### src/rtl/cam_threshold_capture.sv
// Camera-domain producer: parses VSYNC/HREF/YUV422 bytes, binarises luma against a
// per-frame threshold and writes one bit per pixel into the frame buffer.
module cam_threshold_capture #(
   parameter int H_PIXELS = 320,
   parameter int V_LINES  = 240,
   parameter int ADDR_W   = 17
) (
   input  logic              w_clk,
   input  logic              w_rst_n,
   input  logic              cam_vsync,
   input  logic              cam_href,
   input  logic [7:0]        cam_data,
   input  logic [7:0]        i_threshold,
   input  logic              i_invert,
   output logic              wr_en,
   output logic [ADDR_W-1:0] wr_addr,
   output logic              wr_data,
   output logic              frame_done,
   output logic              frame_err,
   output logic [8:0]        line_count,
   output logic [1:0]        fsm_state
);

   localparam int                COL_W  = $clog2(H_PIXELS + 1);
   localparam logic [COL_W-1:0]  H_COL  = COL_W'(H_PIXELS);
   localparam logic [8:0]        V_LN   = 9'(V_LINES);
   localparam logic [ADDR_W-1:0] H_ADDR = ADDR_W'(H_PIXELS);

   typedef enum logic [1:0] {
      WAIT_SYNC = 2'd0,
      BLANK     = 2'd1,
      ACTIVE    = 2'd2,
      FRAME_END = 2'd3
   } state_t;

   state_t            state;
   state_t            state_d;
   logic              s1_vsync;
   logic              s1_href;
   logic [7:0]        s1_data;
   logic              vsync_q;
   logic              href_q;
   logic              phase;
   logic [COL_W-1:0]  col;
   logic [8:0]        line;
   logic [ADDR_W-1:0] line_base;
   logic              err_flag;
   logic [7:0]        thr_q;
   logic              inv_q;

   logic vs_rise;
   logic vs_fall;
   logic href_fall;
   logic line_end;
   logic y_byte;
   logic col_ok;
   logic line_ok;
   logic pix_keep;
   logic pix_write;

   assign fsm_state = state;

   assign vs_rise   = s1_vsync & ~vsync_q;
   assign vs_fall   = ~s1_vsync & vsync_q;
   assign href_fall = ~s1_href & href_q;
   assign col_ok    = (col < H_COL);
   assign line_ok   = (line < V_LN);

   // A vsync rise while href is still high closes the line before the frame ends.
   assign line_end  = (state == ACTIVE) && (href_fall || (vs_rise && s1_href));
   assign y_byte    = (state == ACTIVE) && s1_href && !phase && !vs_rise;
   assign pix_keep  = y_byte && col_ok;
   assign pix_write = pix_keep && line_ok;

   always_comb begin
      state_d = state;
      case (state)
         WAIT_SYNC: if (vs_rise) state_d = BLANK;
         BLANK:     if (vs_fall) state_d = ACTIVE;
         ACTIVE:    if (vs_rise) state_d = FRAME_END;
         FRAME_END: state_d = BLANK;
         default:   state_d = WAIT_SYNC;
      endcase
   end

   always_ff @(posedge w_clk or negedge w_rst_n) begin
      if (!w_rst_n) begin
         state      <= WAIT_SYNC;
         s1_vsync   <= 1'b0;
         s1_href    <= 1'b0;
         s1_data    <= 8'd0;
         vsync_q    <= 1'b0;
         href_q     <= 1'b0;
         phase      <= 1'b0;
         col        <= '0;
         line       <= 9'd0;
         line_base  <= '0;
         err_flag   <= 1'b0;
         thr_q      <= 8'd0;
         inv_q      <= 1'b0;
         wr_en      <= 1'b0;
         wr_addr    <= '0;
         wr_data    <= 1'b0;
         frame_done <= 1'b0;
         frame_err  <= 1'b0;
         line_count <= 9'd0;
      end else begin
         s1_vsync   <= cam_vsync;
         s1_href    <= cam_href;
         s1_data    <= cam_data;
         vsync_q    <= s1_vsync;
         href_q     <= s1_href;
         state      <= state_d;
         wr_en      <= 1'b0;
         frame_done <= 1'b0;
         frame_err  <= 1'b0;
         phase      <= s1_href ? ~phase : 1'b0;

         // Threshold and polarity are frozen for the whole frame at vsync fall.
         if (state == BLANK && vs_fall) begin
            thr_q     <= i_threshold;
            inv_q     <= i_invert;
            line      <= 9'd0;
            col       <= '0;
            line_base <= '0;
            phase     <= 1'b0;
            err_flag  <= 1'b0;
         end

         if (pix_keep) col <= col + COL_W'(1);

         if (pix_write) begin
            wr_en   <= 1'b1;
            wr_addr <= line_base + ADDR_W'(col);
            wr_data <= (s1_data >= thr_q) ^ inv_q;
         end

         if (y_byte && !col_ok) err_flag <= 1'b1;

         if (line_end) begin
            if (col != H_COL) err_flag <= 1'b1;
            if (line != 9'd511) line <= line + 9'd1;
            // Base stops advancing past the last stored line, so it never wraps.
            if (line_ok) line_base <= line_base + H_ADDR;
            col   <= '0;
            phase <= 1'b0;
         end

         if (state == FRAME_END) begin
            if (!err_flag && line == V_LN) frame_done <= 1'b1;
            else                           frame_err  <= 1'b1;
            line_count <= line;
         end
      end
   end

endmodule

### config.mk
export PLATFORM = ihp-sg13g2
export DESIGN_NAME = cam_threshold_capture
export DESIGN_NICKNAME = d
export VERILOG_FILES = /design/src/rtl/cam_threshold_capture.sv
export SDC_FILE = /design/constraint.sdc
export NUM_CORES = 1
export LEC_CHECK = 0
export ABC_AREA = 1
export BUFFER_PORTS_ARGS = -buffer_cell sg13g2_buf_2
export CORE_MARGIN = 24
export CORE_UTILIZATION = 55
export DETAILED_ROUTE_END_ITERATION = 10
export PLACE_DENSITY = 0.79
export REMOVE_ABC_BUFFERS = 1
export SLEW_MARGIN = 20
export SYNTH_ARGS = -nofsm -noshare
export SYNTH_HDL_FRONTEND = slang
export SYNTH_SLANG_ARGS = --single-unit
### constraint.sdc
create_clock -name w_clk -period 2.7 [get_ports w_clk]
set_input_delay 0.27 -clock w_clk [delete_from_list [all_inputs] [get_ports w_clk]]
set_output_delay 0.27 -clock w_clk [all_outputs]
set_load 0.01 [all_outputs]
# --- Word level (Yosys, flattened, before mapping) ---
# Cells that the tools add are included.
op_classes:
  bitwise_logic: 8
  eq_ne: 9
  n_addsub: 4
  magnitude_cmp: 3
  reduce_logical: 18
  mux: 25
  n_shift: 0
  div_mod_pow: 0
  multipliers: 0
ops:
  columns: ["cell", "count"]
  rows:
  - ["$mux W9", 6]
  - ["$mux W17", 3]
  - ["$add A9 B1 Y9 const B", 2]
  - ["$ne A9 B9 Y1 const B", 2]
  - ["$add A17 B9 Y17", 1]
  - ["$add A17 B9 Y17 const B", 1]
  - ["$mux W1", 12]
  - ["$logic_and A1 B1 Y1", 10]
  - ["$eq A9 B8 Y1 const B", 1]
  - ["$lt A9 B8 Y1 const B", 1]
  - ["$lt A9 B9 Y1 const B", 1]
  - ["$ge A8 B8 Y1", 1]
  - ["$pmux W2 S4", 1]
  - ["$mux W2", 3]
  - ["$ne A2 B2 Y1 const B", 3]
  - ["$eq A2 B2 Y1 const B", 2]
  - ["$logic_not A1 Y1", 4]
  - ["$not A1 Y1", 4]
  - ["$and A1 B1 Y1", 3]
  - ["$reduce_and A3 Y1", 1]
  - ["$reduce_bool A3 Y1", 1]
  - ["$eq A2 B1 Y1 const B", 1]
  - ["$logic_not A2 Y1", 1]
  - ["$logic_or A1 B1 Y1", 1]
  - ["$xor A1 B1 Y1", 1]
word_totals:
  mem_count: 0
  inputBits: 21
  latchBits: 0
  output_inout_bits: 32
  reg_bits: 90
  ram_bits: 0
  romBits: 0
  wordCells: 86

# --- Depth between registers and ports, before layout ---
# Gate-level depths: netlist of the first run.
depth:
  ltp_word: 8
  depth_mapped: 16
  ltp_nobuf: 16

# --- Least setup slack after synthesis of the first run ---
# OpenSTA, ideal clock, no wires.
synth_path:
  kind: "register to register"
  from: "register state[0], in the netlist fsm_state[0]"
  to: "register line_base[16]"
  slack_ps: 1289
  t_required_ps: 2577
  n_path_buf: 0
  stages_incl_launch_ff: 17
  arrival_ps: 1288
  period_less_slack_ps: 1411
  path_cell_list: "dfrbpq_1 > inv_4 > nand2_2 > a21oi_2 > nand2_2 > inv_4 > nand2_2 > a21oi_2 > inv_2 > nor2b_2 > nand2_2 > nor2_2 > nand3_1 > nor2_2 > nand2_2 > nand3_1 > o21ai_1"
synth_via:
  elab_chain_len: 5
synth_rtl:
  columns: ["element", "line_no", "source"]
  rows:
  - ["from (decl)", "36", "state_t state;"]
  - ["from (signal assigned)", "113", "state <= state_d;"]
  - ["$eq A2 B1 Y1", "120", "if (state == BLANK && vs_fall) begin"]
  - ["$logic_and A1 B1 Y1", "120", null]
  - ["$mux W17", "120", null]
  - ["$mux W17", "144", "if (line_ok) line_base <= line_base + H_ADDR;"]
  - ["$mux W17 *", "140", "if (line_end) begin"]
  - ["to (signal assigned)", "144", null]
  - ["to (decl)", "46", "logic [ADDR_W-1:0] line_base;"]
# Every way passes the cells marked *; elsewhere a longest branch is shown, timed or not.
# A chain may end at the register's enable or synchronous reset.

# --- Worst setup path in the final report of the first run ---
layout_path:
  from: "register state[0], in the netlist fsm_state[0]"
  to: "register wr_addr[14]"
layout_via:
  elab_chain_len: 6
layout_rtl:
  columns: ["element", "line_no", "source"]
  rows:
  - ["$eq A2 B2 Y1", "71", "assign y_byte = (state == ACTIVE) && s1_href && !phase && !vs_rise;"]
  - ["$logic_and A1 B1 Y1 (3 in a row)", "71", null]
  - ["$logic_and A1 B1 Y1", "72", "assign pix_keep = y_byte && col_ok;"]
  - ["$logic_and A1 B1 Y1", "73", "assign pix_write = pix_keep && line_ok;"]
  - ["to (signal assigned)", "134", "wr_addr <= line_base + ADDR_W'(col);"]
  - ["to (decl)", "16", "output logic [ADDR_W-1:0] wr_addr,"]
# No other way between the ends.

==> qor.csv, run 1 <==
metric,value,unit
Post-Route WL,12.1,mm
Fill cells,642,
largest net degree at the start of global routing,17,
H-tree depth,4,
TAP cells,0,
Worst EP required,2.90,ns
gpl congestion,0.495,
"Hold Vio Cnt, Final",0,
Die W,165,um
r2r endpoint,wr_addr[14],
Routed WL per cell,21.4,um
initial core utilization,56.7,%
final setup vio count,0,
Max Freq,553,MHz
skew final,0.00982,ns
Buffers & Inverters on Critical Path,5,
Layout area overhead,15.8,%
first-pass GRT wire length,19.6,mm
Tmin final,1.81,ns
Placement Setup Slack,0.917,ns
cells along the critical path,"inv_4, nand2_2, nor4_1, nand2_1, inv_1, nand2_1, inv_1, buf_1, buf_1, nand3_1, o21ai_1",
Crit path arrival time,2.01,ns
RSZ-0062 raised after global routing,false,
Critical Path Sink Type,flop,
post_cts resized,0,
worst vdd ir,6.72,mV
clock buffer depth,2,
final period utilization,66.9,%
Crit path max-delay family,buffers and inverters,
crit path max fanout,8,
Vias,3261,
Setup WS post-layout,0.893,ns
final hold slack,0.0965,ns
vias in the first global route,3263,
DR pass1 iterations,4,
Slew headroom,84.9,%
Detail Route Antenna Nets,0,
Post-Synthesis Mean Instance Area,16.3,um^2
port bufs,52,
max-fanout violation count,1,
post-route insts no fill,564,
startpoint type of the worst setup path,flop,
crit path capture,wr_addr[14],
final setup TNS,0,ns
Multi-input gate area,2630,um^2
post-DP HPWL,9.36,mm
Final Max Slew Viols,0,
layout cell share with drive strength beyond 1,15.6,%
top-count cell post-synth,dfrbpq_1,
CP max-delay cell,dfrbpq_1,
placed instance count,531,
main area contributors after synthesis,"dfrbpq_1, nand2_1, o21ai_1",
vias per inst,5.78,
Layout Utilization,65.7,%
worst-skew pair later-pin latency,0.34,ns
number of stages on the worst setup path,11,
# rows,30,
Reg2Reg Launch Point,fsm_state[0],
1st-iter DRT viols,211,
status,"complete, but fails checks",
Worst Max-Slew Pin Slew,0.378,ns
initial antenna violation count,0,
"Reg clk slew, reported paths",0.03,ns
CTS tree,done,
failing checks,fanout limit,
critical path's largest stage delay,0.22,ns
Post-synth top cells,"dfrbpq_1, nand2_1, inv_1",
R2R setup slack,0.89,ns
drc violations,0,
Synth Instances,461,
r2r worst-path depth,11,
Final nets,581,
postcts setup bufs,0,
CTS buffer count,17,
post-synthesis register bit count,90,
Total Routing Usage GR,6.34,%
n_diodes,0,
I/O pin count,53,
Die Span Y,165,um
post-synth top area share,58.8,%
worst min path class,in -> reg,
crit path launch,fsm_state[0],
CP Class,reg -> reg,
clock root buffer,buf_4,
FF/Latch Area,4410,um^2
Core Region,13200,um^2
Most used DFF post-synth,dfrbpq_1,
Syn Std Cell Area,7500,um^2
sequential area share after synthesis,58.8,%
synth warn,1,
max_cap viols,0,
Yosys cell types,28,
CTS sink cnt,90,
Synth area leader,dfrbpq_1,
Leakage,335,nW
grt ovf,0,
pwr dens,383,nW/um^2
die area,27200,um^2
==> where the power goes <==
group / internal (mW) / switching [mW]
clock: 0.453 / 0.322
sequential: 2.07 / 0.0860
combinational: 0.175 / 0.223
==> routing by layer <==
| layer | vias up | GRT usage, % | wire, um |
|---|---|---|---|
| Metal1 | 1768 | - | - |
| Metal2 | 1442 | 14.9 | 6190 |
| Metal3 | 51 | 10.9 | 5670 |
| Metal4 | 0 | 0 | 229 |
| Metal5 | - | 0 | 0 |
==> cells by family after synthesis <==
family                 share of synthesized area (%)
AND/OR/NAND/NOR                                 20.8
XOR/XNOR                                        2.32
multiplexers                                    1.21
flip-flops                                      58.8
AO/OA/AOI/OAI                                   10.8
buffers and inverters                           6.10
==> sequential cells by signal, indices dropped and copies added, names as in the netlist, 2 cells and up <==
signal      count
thr_q           8
line_base      17
wr_addr        17
fsm_state       2
col             9
line_count      9
line            9
s1_data         8
==> worst min-delay path by stage <==
stage,from,end,cells past startpoint
6_report,i_threshold[1],thr_q[1],3
4_1_cts,cam_data[2],s1_data[2],1
3_5_place_dp,s1_href,href_q,0
5_1_grt,i_threshold[0],thr_q[0],3
3_3_place_gp,s1_href,href_q,0
2_1_floorplan,s1_href,href_q,0
==> placed cells by master (no fill, tap or decap) <==
cell and instances:
dfrbpq_1 90, nand2_1 88, inv_1 72, buf_2 52
o21ai_1 48, nor2_1 35, buf_1 26, nand3_1 24
a21oi_1 23, buf_8 16, a22oi_1 11, dlygate4sd3_1 10
nand2_2 9, nor3_1 7, nor4_1 6, nand2b_1 6
nor2b_1 6, xor2_1 6, xnor2_1 6, mux2_1 5
and3_1 3, nor2_2 3, inv_4 2, a21oi_2 2
inv_2 2, nor2b_2 1, nand3b_1 1, and2_1 1
nand4_1 1, a221oi_1 1, buf_4 1
==> area by class of cell <==
cell class,count,area share (%)
Sequential cell,90,50.8
Multi-Input combinational cell,293,30.3
Timing Repair Buffer,88,9.48
Inverter,70,4.55
Clock buffer,17,4.51
Clock inverter,6,0.376
==> through the flow <==
step | cell area, um^2 | total power, mW
after floorplan | 7440 | 2.39
after global placement | 8100 | 2.56
after detailed placement | 8100 | 2.57
after CTS | 8520 | 3.35
after global routing | 8690 | 3.48
final | 8690 | 3.33
==> worst reg2reg max path, stage delays in order, from the launching register on <==
cell,delay [ns]
dfrbpq_1,0.22
inv_4,0.04
nand2_2,0.06
nor4_1,0.20
nand2_1,0.11
inv_1,0.15
nand2_1,0.22
inv_1,0.16
buf_1,0.18
buf_1,0.18
nand3_1,0.12
o21ai_1,0.05
==> repair_timing <==
action	in CTS	in global routing
hold endpoints to repair	0	10
hold buffers	0	10
setup endpoints to repair	0	0
(Power assumes the default switching activity.)
==> run 2, diff against run 1 <==
Settings changed: ABC_AREA 1 to 0, CORE_UTILIZATION 55 to 53, PLACE_DENSITY 0.79 to 0.78.
Clock period 2.7 ns to 1.65 ns, I/O delays scaled along.
==> run 2 against run 1 <==
  * The flow still finishes with violations (fanout limit)
  * Largest power group unchanged
  * Largest cell class unchanged
  * Flip-flop and latch count stayed put
  * Via count rose by 7.4%
  * Design area is 6.7% higher
  * Die area grew 9.4%
  * Non-clock buffer count is 19 higher
  * Clock skew fell by 0.0051 ns
  * Setup slack worse by 0.72 ns
  * Critical path type unchanged
  * Power is 61% higher
==> qor.csv, run 2 <==
metric,value,unit,change
r2r endpoint,wr_addr[14],,
final hold slack,0.0274,ns,-0.0691 ns
cells along the critical path,"nor2b_1, and3_1, and2_1, nand2_2, inv_4, o21ai_1, nor4_1, a21o_1",,
post_cts resized,0,,unchanged
initial antenna violation count,0,,unchanged
Crit path max-delay family,simple AND/OR/NAND/NOR gates,,
post-DP HPWL,10.4,mm,+11%
clock power share,23.9,%,+0.6 points
gpl congestion,0.497,,+0.40%
vias per inst,6.16,,+6.6%
Synth area leader,dfrbpq_1,,
CTS sink cnt,90,,unchanged
DR pass1 iterations,4,,unchanged
Total Routing Usage GR,6.59,%,+0.25 points
Slew headroom,84.9,%,about the same
Die Span Y,172,um,+4.6%
WL Metal2,7.59,mm,+23%
final setup vio count,0,,unchanged
combinational fraction of design power,11.7,%,-0.2 points
TAP cells,0,,unchanged
"Reg clk slew, reported paths",0.04,ns,about the same
Max Freq,677,MHz,+22%
grt ovf,0,,unchanged
Most used DFF post-synth,dfrbpq_1,,
clock buffer depth,2,,unchanged
Seq pwr share,64.5,%,-0.3 points
largest net degree at the start of global routing,17,,unchanged
Tmin final,1.48,ns,-0.329 ns
layout cell share with drive strength beyond 1,14.1,%,-1.5 points
pwr dens,577,nW/um^2,+51%
Vias,3501,,+7.4%
r2r worst-path depth,8,,-3
Routed WL per cell,24.1,um,+12%
H-tree depth,4,,unchanged
initial core utilization,54.5,%,-2.2 points
Reg2Reg Launch Point,fsm_state[1],,
Worst Max-Slew Pin Slew,0.378,ns,-0.000350 ns
critical path's largest stage delay,0.24,ns,+0.02 ns
Fill cells,756,,+18%
Final Max Slew Viols,0,,unchanged
Final nets,585,,+0.69%
most frequent cells in the layout,"dfrbpq_1, o21ai_1, buf_2, nand2_1",,
CTS buffer count,17,,unchanged
Post-synth top cells,"dfrbpq_1, o21ai_1, nand2_1",,
Detail Route Antenna Nets,0,,unchanged
worst vdd ir,6.23,mV,-7.2%
Leakage,418,nW,+25%
first-pass GRT wire length,22.5,mm,+15%
Syn Std Cell Area,8200,um^2,+9.3%
"Hold Vio Cnt, Final",0,,unchanged
Largest regs,"line_base x17, wr_addr x17",,
I/O pin count,53,,unchanged
Metal3 WL,5.87,mm,+3.6%
post-synthesis register bit count,90,,unchanged
final period utilization,89.6,%,+23 points
max_cap viols,0,,unchanged
failing checks,fanout limit,,
skew final,0.00468,ns,-0.00514 ns
R2R setup slack,0.17,ns,-0.72 ns
Layout area overhead,13.1,%,
Synth Instances,473,,+2.6%
Buffers & Inverters on Critical Path,1,,-4
Crit path arrival time,1.70,ns,-0.31 ns
Metal4 WL post-DR,215,um,-6.1%
worst-skew pair later-pin latency,0.34,ns,about the same
Psw,1.00,mW,+58%
n_diodes,0,,unchanged
Critical Path Sink Type,flop,,
Yosys cell types,37,,+32%
worst min path class,in -> reg,,
Worst Hold Endpoint,thr_q[0],,
main area contributors after synthesis,"dfrbpq_1, o21ai_1, xnor2_1",,
vias in the first global route,3638,,+11%
clock root buffer,buf_4,,
hold_sp,i_threshold[0],,
Post-Route WL,13.7,mm,+13%
Worst EP required,1.87,ns,-1.03 ns
CTS tree,done,,
post-synth top area share,53.8,%,-5.0 points
Hold Path Cell Cnt,2,,-1
Sw Ratio,18.7,%,-0.27 points
max-fanout violation count,1,,unchanged
"commonest non-fill, non-tap cell in the layout",dfrbpq_1,,
hold_buf cts,13,,+13
startpoint type of the worst setup path,flop,,
synth warn,1,,unchanged
internal power,4.35,mW,+61%
drc violations,0,,unchanged
port bufs,52,,unchanged
top-count cell post-synth,dfrbpq_1,,
final setup TNS,0,ns,unchanged
crit path max fanout,7,,-1
die area,29700,um^2,+9.4%
CP Class,reg -> reg,,
sequential area share after synthesis,53.8,%,-5.0 points
1st-iter DRT viols,197,,-6.6%
CP max-delay cell,dfrbpq_1,,
# rows,32,,+6.7%
Post-Synthesis Mean Instance Area,17.3,um^2,+6.5%
status,"complete, but fails checks",,
Die W,172,um,+4.6%
Core Region,15000,um^2,+14%
postcts setup bufs,0,,unchanged
RSZ-0062 raised after global routing,false,,
[run 2: cell types whose count changed in the layout (fill, tap and decap cells not counted), sizes merged, moves of 7 or more]
cell,before,now
xnor2,6,24
or2,0,7
nand2b,6,14
nor3,7,16
dlygate4sd3,10,17
nand2,97,45
buf,95,107
a21o,0,8
and2,1,15
mux2,5,17
inv,76,32
[run 2: cells by family after synthesis]
| group | synth area share, % |
|---|---|
| AND/OR/NAND/NOR | 20.0 |
| AO/OA/AOI/OAI | 11.1 |
| XOR/XNOR | 4.96 |
| multiplexers | 3.76 |
| flip-flops | 53.8 |
| buffers and inverters | 6.37 |
[run 2: worst max-delay path by stage]
stage / start / to / slack (ns) / cells after the start
CTS: fsm_state[1] / wr_addr[14] / 0.17 / 8
global route: fsm_state[1] / wr_addr[14] / 0.03 / 8
global placement: fsm_state[1] / wr_addr[14] / 0.25 / 8
finish: fsm_state[1] / wr_addr[14] / 0.17 / 8
detailed placement: fsm_state[1] / wr_addr[14] / 0.19 / 8
floorplan: fsm_state[1] / wr_data / 0.19 / 9
[run 2: final cells by class]
type	count	area [um^2]	area share, %
Sequential cell	90	4410	47.6
Clock inverter	6	32.7	0.352
Inverter	26	147	1.59
Multi-Input combinational cell	322	3270	35.2
Clock buffer	17	392	4.23
Timing Repair Buffer	107	1030	11.1
[run 2: per-layer routing]
layer | track usage, % | part of all wire, % | vias to the layer above
Metal1 | - | - | 1853
Metal2 | 17.2 | 55 | 1598
Metal3 | 10.0 | 43 | 48
Metal4 | 0 | 1.6 | 2
Metal5 | 0 | 0.12 | -
[run 2: stage by stage]
stage	worst slack, ns	cells	utilization, %	cell area [um^2]	power [mW]
5_1_grt	0.0335	568	61.7	9270	5.55
6_report	0.172	568	61.7	9270	5.35
3_3_place_gp	0.246	528	57.0	8570	4.05
3_5_place_dp	0.193	528	57.0	8570	4.09
2_1_floorplan	0.195	438	-	7820	3.82
4_1_cts	0.172	564	61.2	9210	5.38
[run 2: power groups by stage]
stage | Clock, mW | Combinational [mW] | Sequential, mW
floorplan | 0 | 0.356 | 3.47
global placement | 0 | 0.581 | 3.47
detailed placement | 0 | 0.602 | 3.48
CTS | 1.30 | 0.627 | 3.45
global route | 1.37 | 0.697 | 3.48
finish | 1.28 | 0.624 | 3.45
==> run 3, diff against run 2 <==
Settings changed: CELL_PAD_IN_SITES_DETAIL_PLACEMENT set to 1, CELL_PAD_IN_SITES_GLOBAL_PLACEMENT set to 2, CORE_UTILIZATION 53 to 36, PLACE_DENSITY 0.78 to unset, PLACE_DENSITY_LB_ADDON set to 0.1.
==> run 3 against run 2 <==
  * Setup slack improved by 0.069 ns
  * Flip-flop and latch count unchanged
  * The run still ends with fanout limit unresolved
  * Largest power group unchanged
  * Sequential share of layout area decreased by 1.4 points
  * Hold slack improved by 0.0034 ns
  * Critical path type unchanged
  * Wire length up 12%
  * Non-clock buffer count fell by 4
  * Clock power up 66%
==> qor.csv, run 3 (synthesis gave the netlist of run 2 again) <==
metric,value,unit,change
status,"complete, but fails checks",,
failing checks,fanout limit,,
Worst EP required,1.83,ns,-0.04 ns
Placement Setup Slack,0.0899,ns,-0.103 ns
Routed WL per cell,27.1,um,+12%
worst vdd ir,9.38,mV,+51%
Metal4 WL post-DR,117,um,-46%
CTS buffer count,17,,unchanged
combinational fraction of design power,10.1,%,-1.6 points
Buffers & Inverters on Critical Path,1,,unchanged
RSZ-0062 raised after global routing,false,,
pwr dens,649,nW/um^2,+12%
Layout area overhead,16.6,%,
Critical Path Sink Type,flop,,
Total Routing Usage GR,5.44,%,-1.1 points
CP Class,reg -> reg,,
startpoint type of the worst setup path,flop,,
skew final,0.00369,ns,-0.000993 ns
Max Freq,710,MHz,+4.9%
port bufs,52,,unchanged
final setup vio count,0,,unchanged
critical path's largest stage delay,0.27,ns,+0.03 ns
grt ovf,0,,unchanged
vias per inst,6.04,,-2.0%
first-pass GRT wire length,24.5,mm,+8.7%
Slew headroom,83.5,%,-1.5 points
total design power,6.20,mW,+16%
cells along the critical path,"a22oi_1, nor4_2, or2_1, a221oi_1, buf_4, nor2_1, nand3_1, a21o_1",,
Largest regs,"line_base x17, wr_addr x17",,
Crit path arrival time,1.59,ns,-0.11 ns
Sw Ratio,18.2,%,-0.46 points
n_diodes,0,,unchanged
final setup TNS,0,ns,unchanged
crit path max fanout,8,,+1
Leakage,800,nW,+92%
CTS tree,done,,
Detail Route Antenna Nets,0,,unchanged
Final nets,581,,-0.68%
gpl congestion,0.489,,-1.6%
Die W,199,um,+15%
clock buffer depth,2,,unchanged
CP max-delay cell,dfrbpq_1,,
vias in the first global route,3743,,+2.9%
Psw,1.13,mW,+13%
Post-Route WL,15.3,mm,+12%
Seq pwr share,55.5,%,-9.0 points
worst-skew pair later-pin latency,0.30,ns,-0.04 ns
1st-iter DRT viols,163,,-17%
final period utilization,85.4,%,-4.2 points
most frequent cells in the layout,"dfrbpq_1, buf_2, o21ai_1, nand2_1, nor2_1",,
post-DP HPWL,11.7,mm,+13%
Final Max Slew Viols,0,,unchanged
# rows,39,,+22%
TAP cells,0,,unchanged
max-fanout violation count,1,,unchanged
layout cell share with drive strength beyond 1,15.4,%,+1.3 points
initial antenna violation count,0,,unchanged
largest net degree at the start of global routing,17,,unchanged
H-tree depth,4,,unchanged
max_cap viols,0,,unchanged
Setup WS post-layout,0.241,ns,+0.0688 ns
Core Region,22200,um^2,+48%
clock power share,34.4,%,+10 points
"Hold Vio Cnt, Final",0,,unchanged
Metal3 WL,6.48,mm,+10%
DR pass1 iterations,4,,unchanged
"Reg clk slew, reported paths",0.03,ns,about the same
Crit path max-delay family,simple AND/OR/NAND/NOR gates,,
Tmin final,1.41,ns,-0.0688 ns
CTS sink cnt,90,,unchanged
internal power,5.07,mW,+17%
die area,39600,um^2,+33%
I/O pin count,53,,unchanged
WL Metal2,8.69,mm,+14%
Die Span Y,199,um,+15%
initial core utilization,36.9,%,-18 points
Vias,3406,,-2.7%
"commonest non-fill, non-tap cell in the layout",dfrbpq_1,,
Worst Max-Slew Pin Slew,0.414,ns,+0.0365 ns
drc violations,0,,unchanged
worst min path class,in -> reg,,
clock root buffer,buf_8,,
## run 3: power by group through the flow
stage	Combinational, mW	Sequential [mW]	Clock [mW]
floorplan	0.356	3.47	0
global placement	0.619	3.47	0
detailed placement	0.623	3.47	0
CTS	0.643	3.45	2.18
global route	0.711	3.47	2.27
finish	0.624	3.44	2.13
## run 3: final timing paths
kind,depth (start not counted),slack (ns),startpoint,endpoint
setup / recovery,8,0.24,col[1],wr_addr[14]
hold / removal,3,0.03,i_threshold[4],thr_q[4]
setup reg to reg,8,0.24,col[1],wr_addr[14]
hold reg to reg,0,0.23,s1_href,href_q
max in group asynchronous,3,1.06,w_rst_n,wr_addr[16]
min in group asynchronous,1,0.10,w_rst_n,line_count[5]
## run 3: timing repair
action,CTS,global route
setup buffers,0,1
endpoints found under the setup margin,0,7
hold buffers,10,0
hold endpoints to repair,10,0
gates resized for setup,0,0
## run 3: area by class of cell
| cell class | count | area (um^2) |
|---|---|---|
| multi-input combinational | 322 | 3270 |
| inverter | 26 | 147 |
| clock inverter | 6 | 32.7 |
| timing repair buffer | 103 | 951 |
| sequential | 90 | 4410 |
| clock buffer | 17 | 749 |
| fill | 1524 | 12700 |
## run 3: tightest hold or removal path: stages
cell	delay [ns]
buf_2	0.06
nand2_1	0.03
o21ai_1	0.04
## run 3: per-layer routing
layer   track usage, %  part of all wire (%)
Metal5               0                     0
Metal4               0                  0.77
Metal3            8.34                    42
Metal2            14.0                    57
## run 3: through the flow
stage	instances	utilization, %	instance area (um^2)	hold WS, ns
2_1_floorplan	438	-	7820	0.197
5_1_grt	564	43.0	9550	0.0147
6_report	564	43.0	9550	0.0308
4_1_cts	563	42.9	9540	0.00657
3_5_place_dp	530	38.7	8590	0.225
3_3_place_gp	530	38.7	8590	0.224
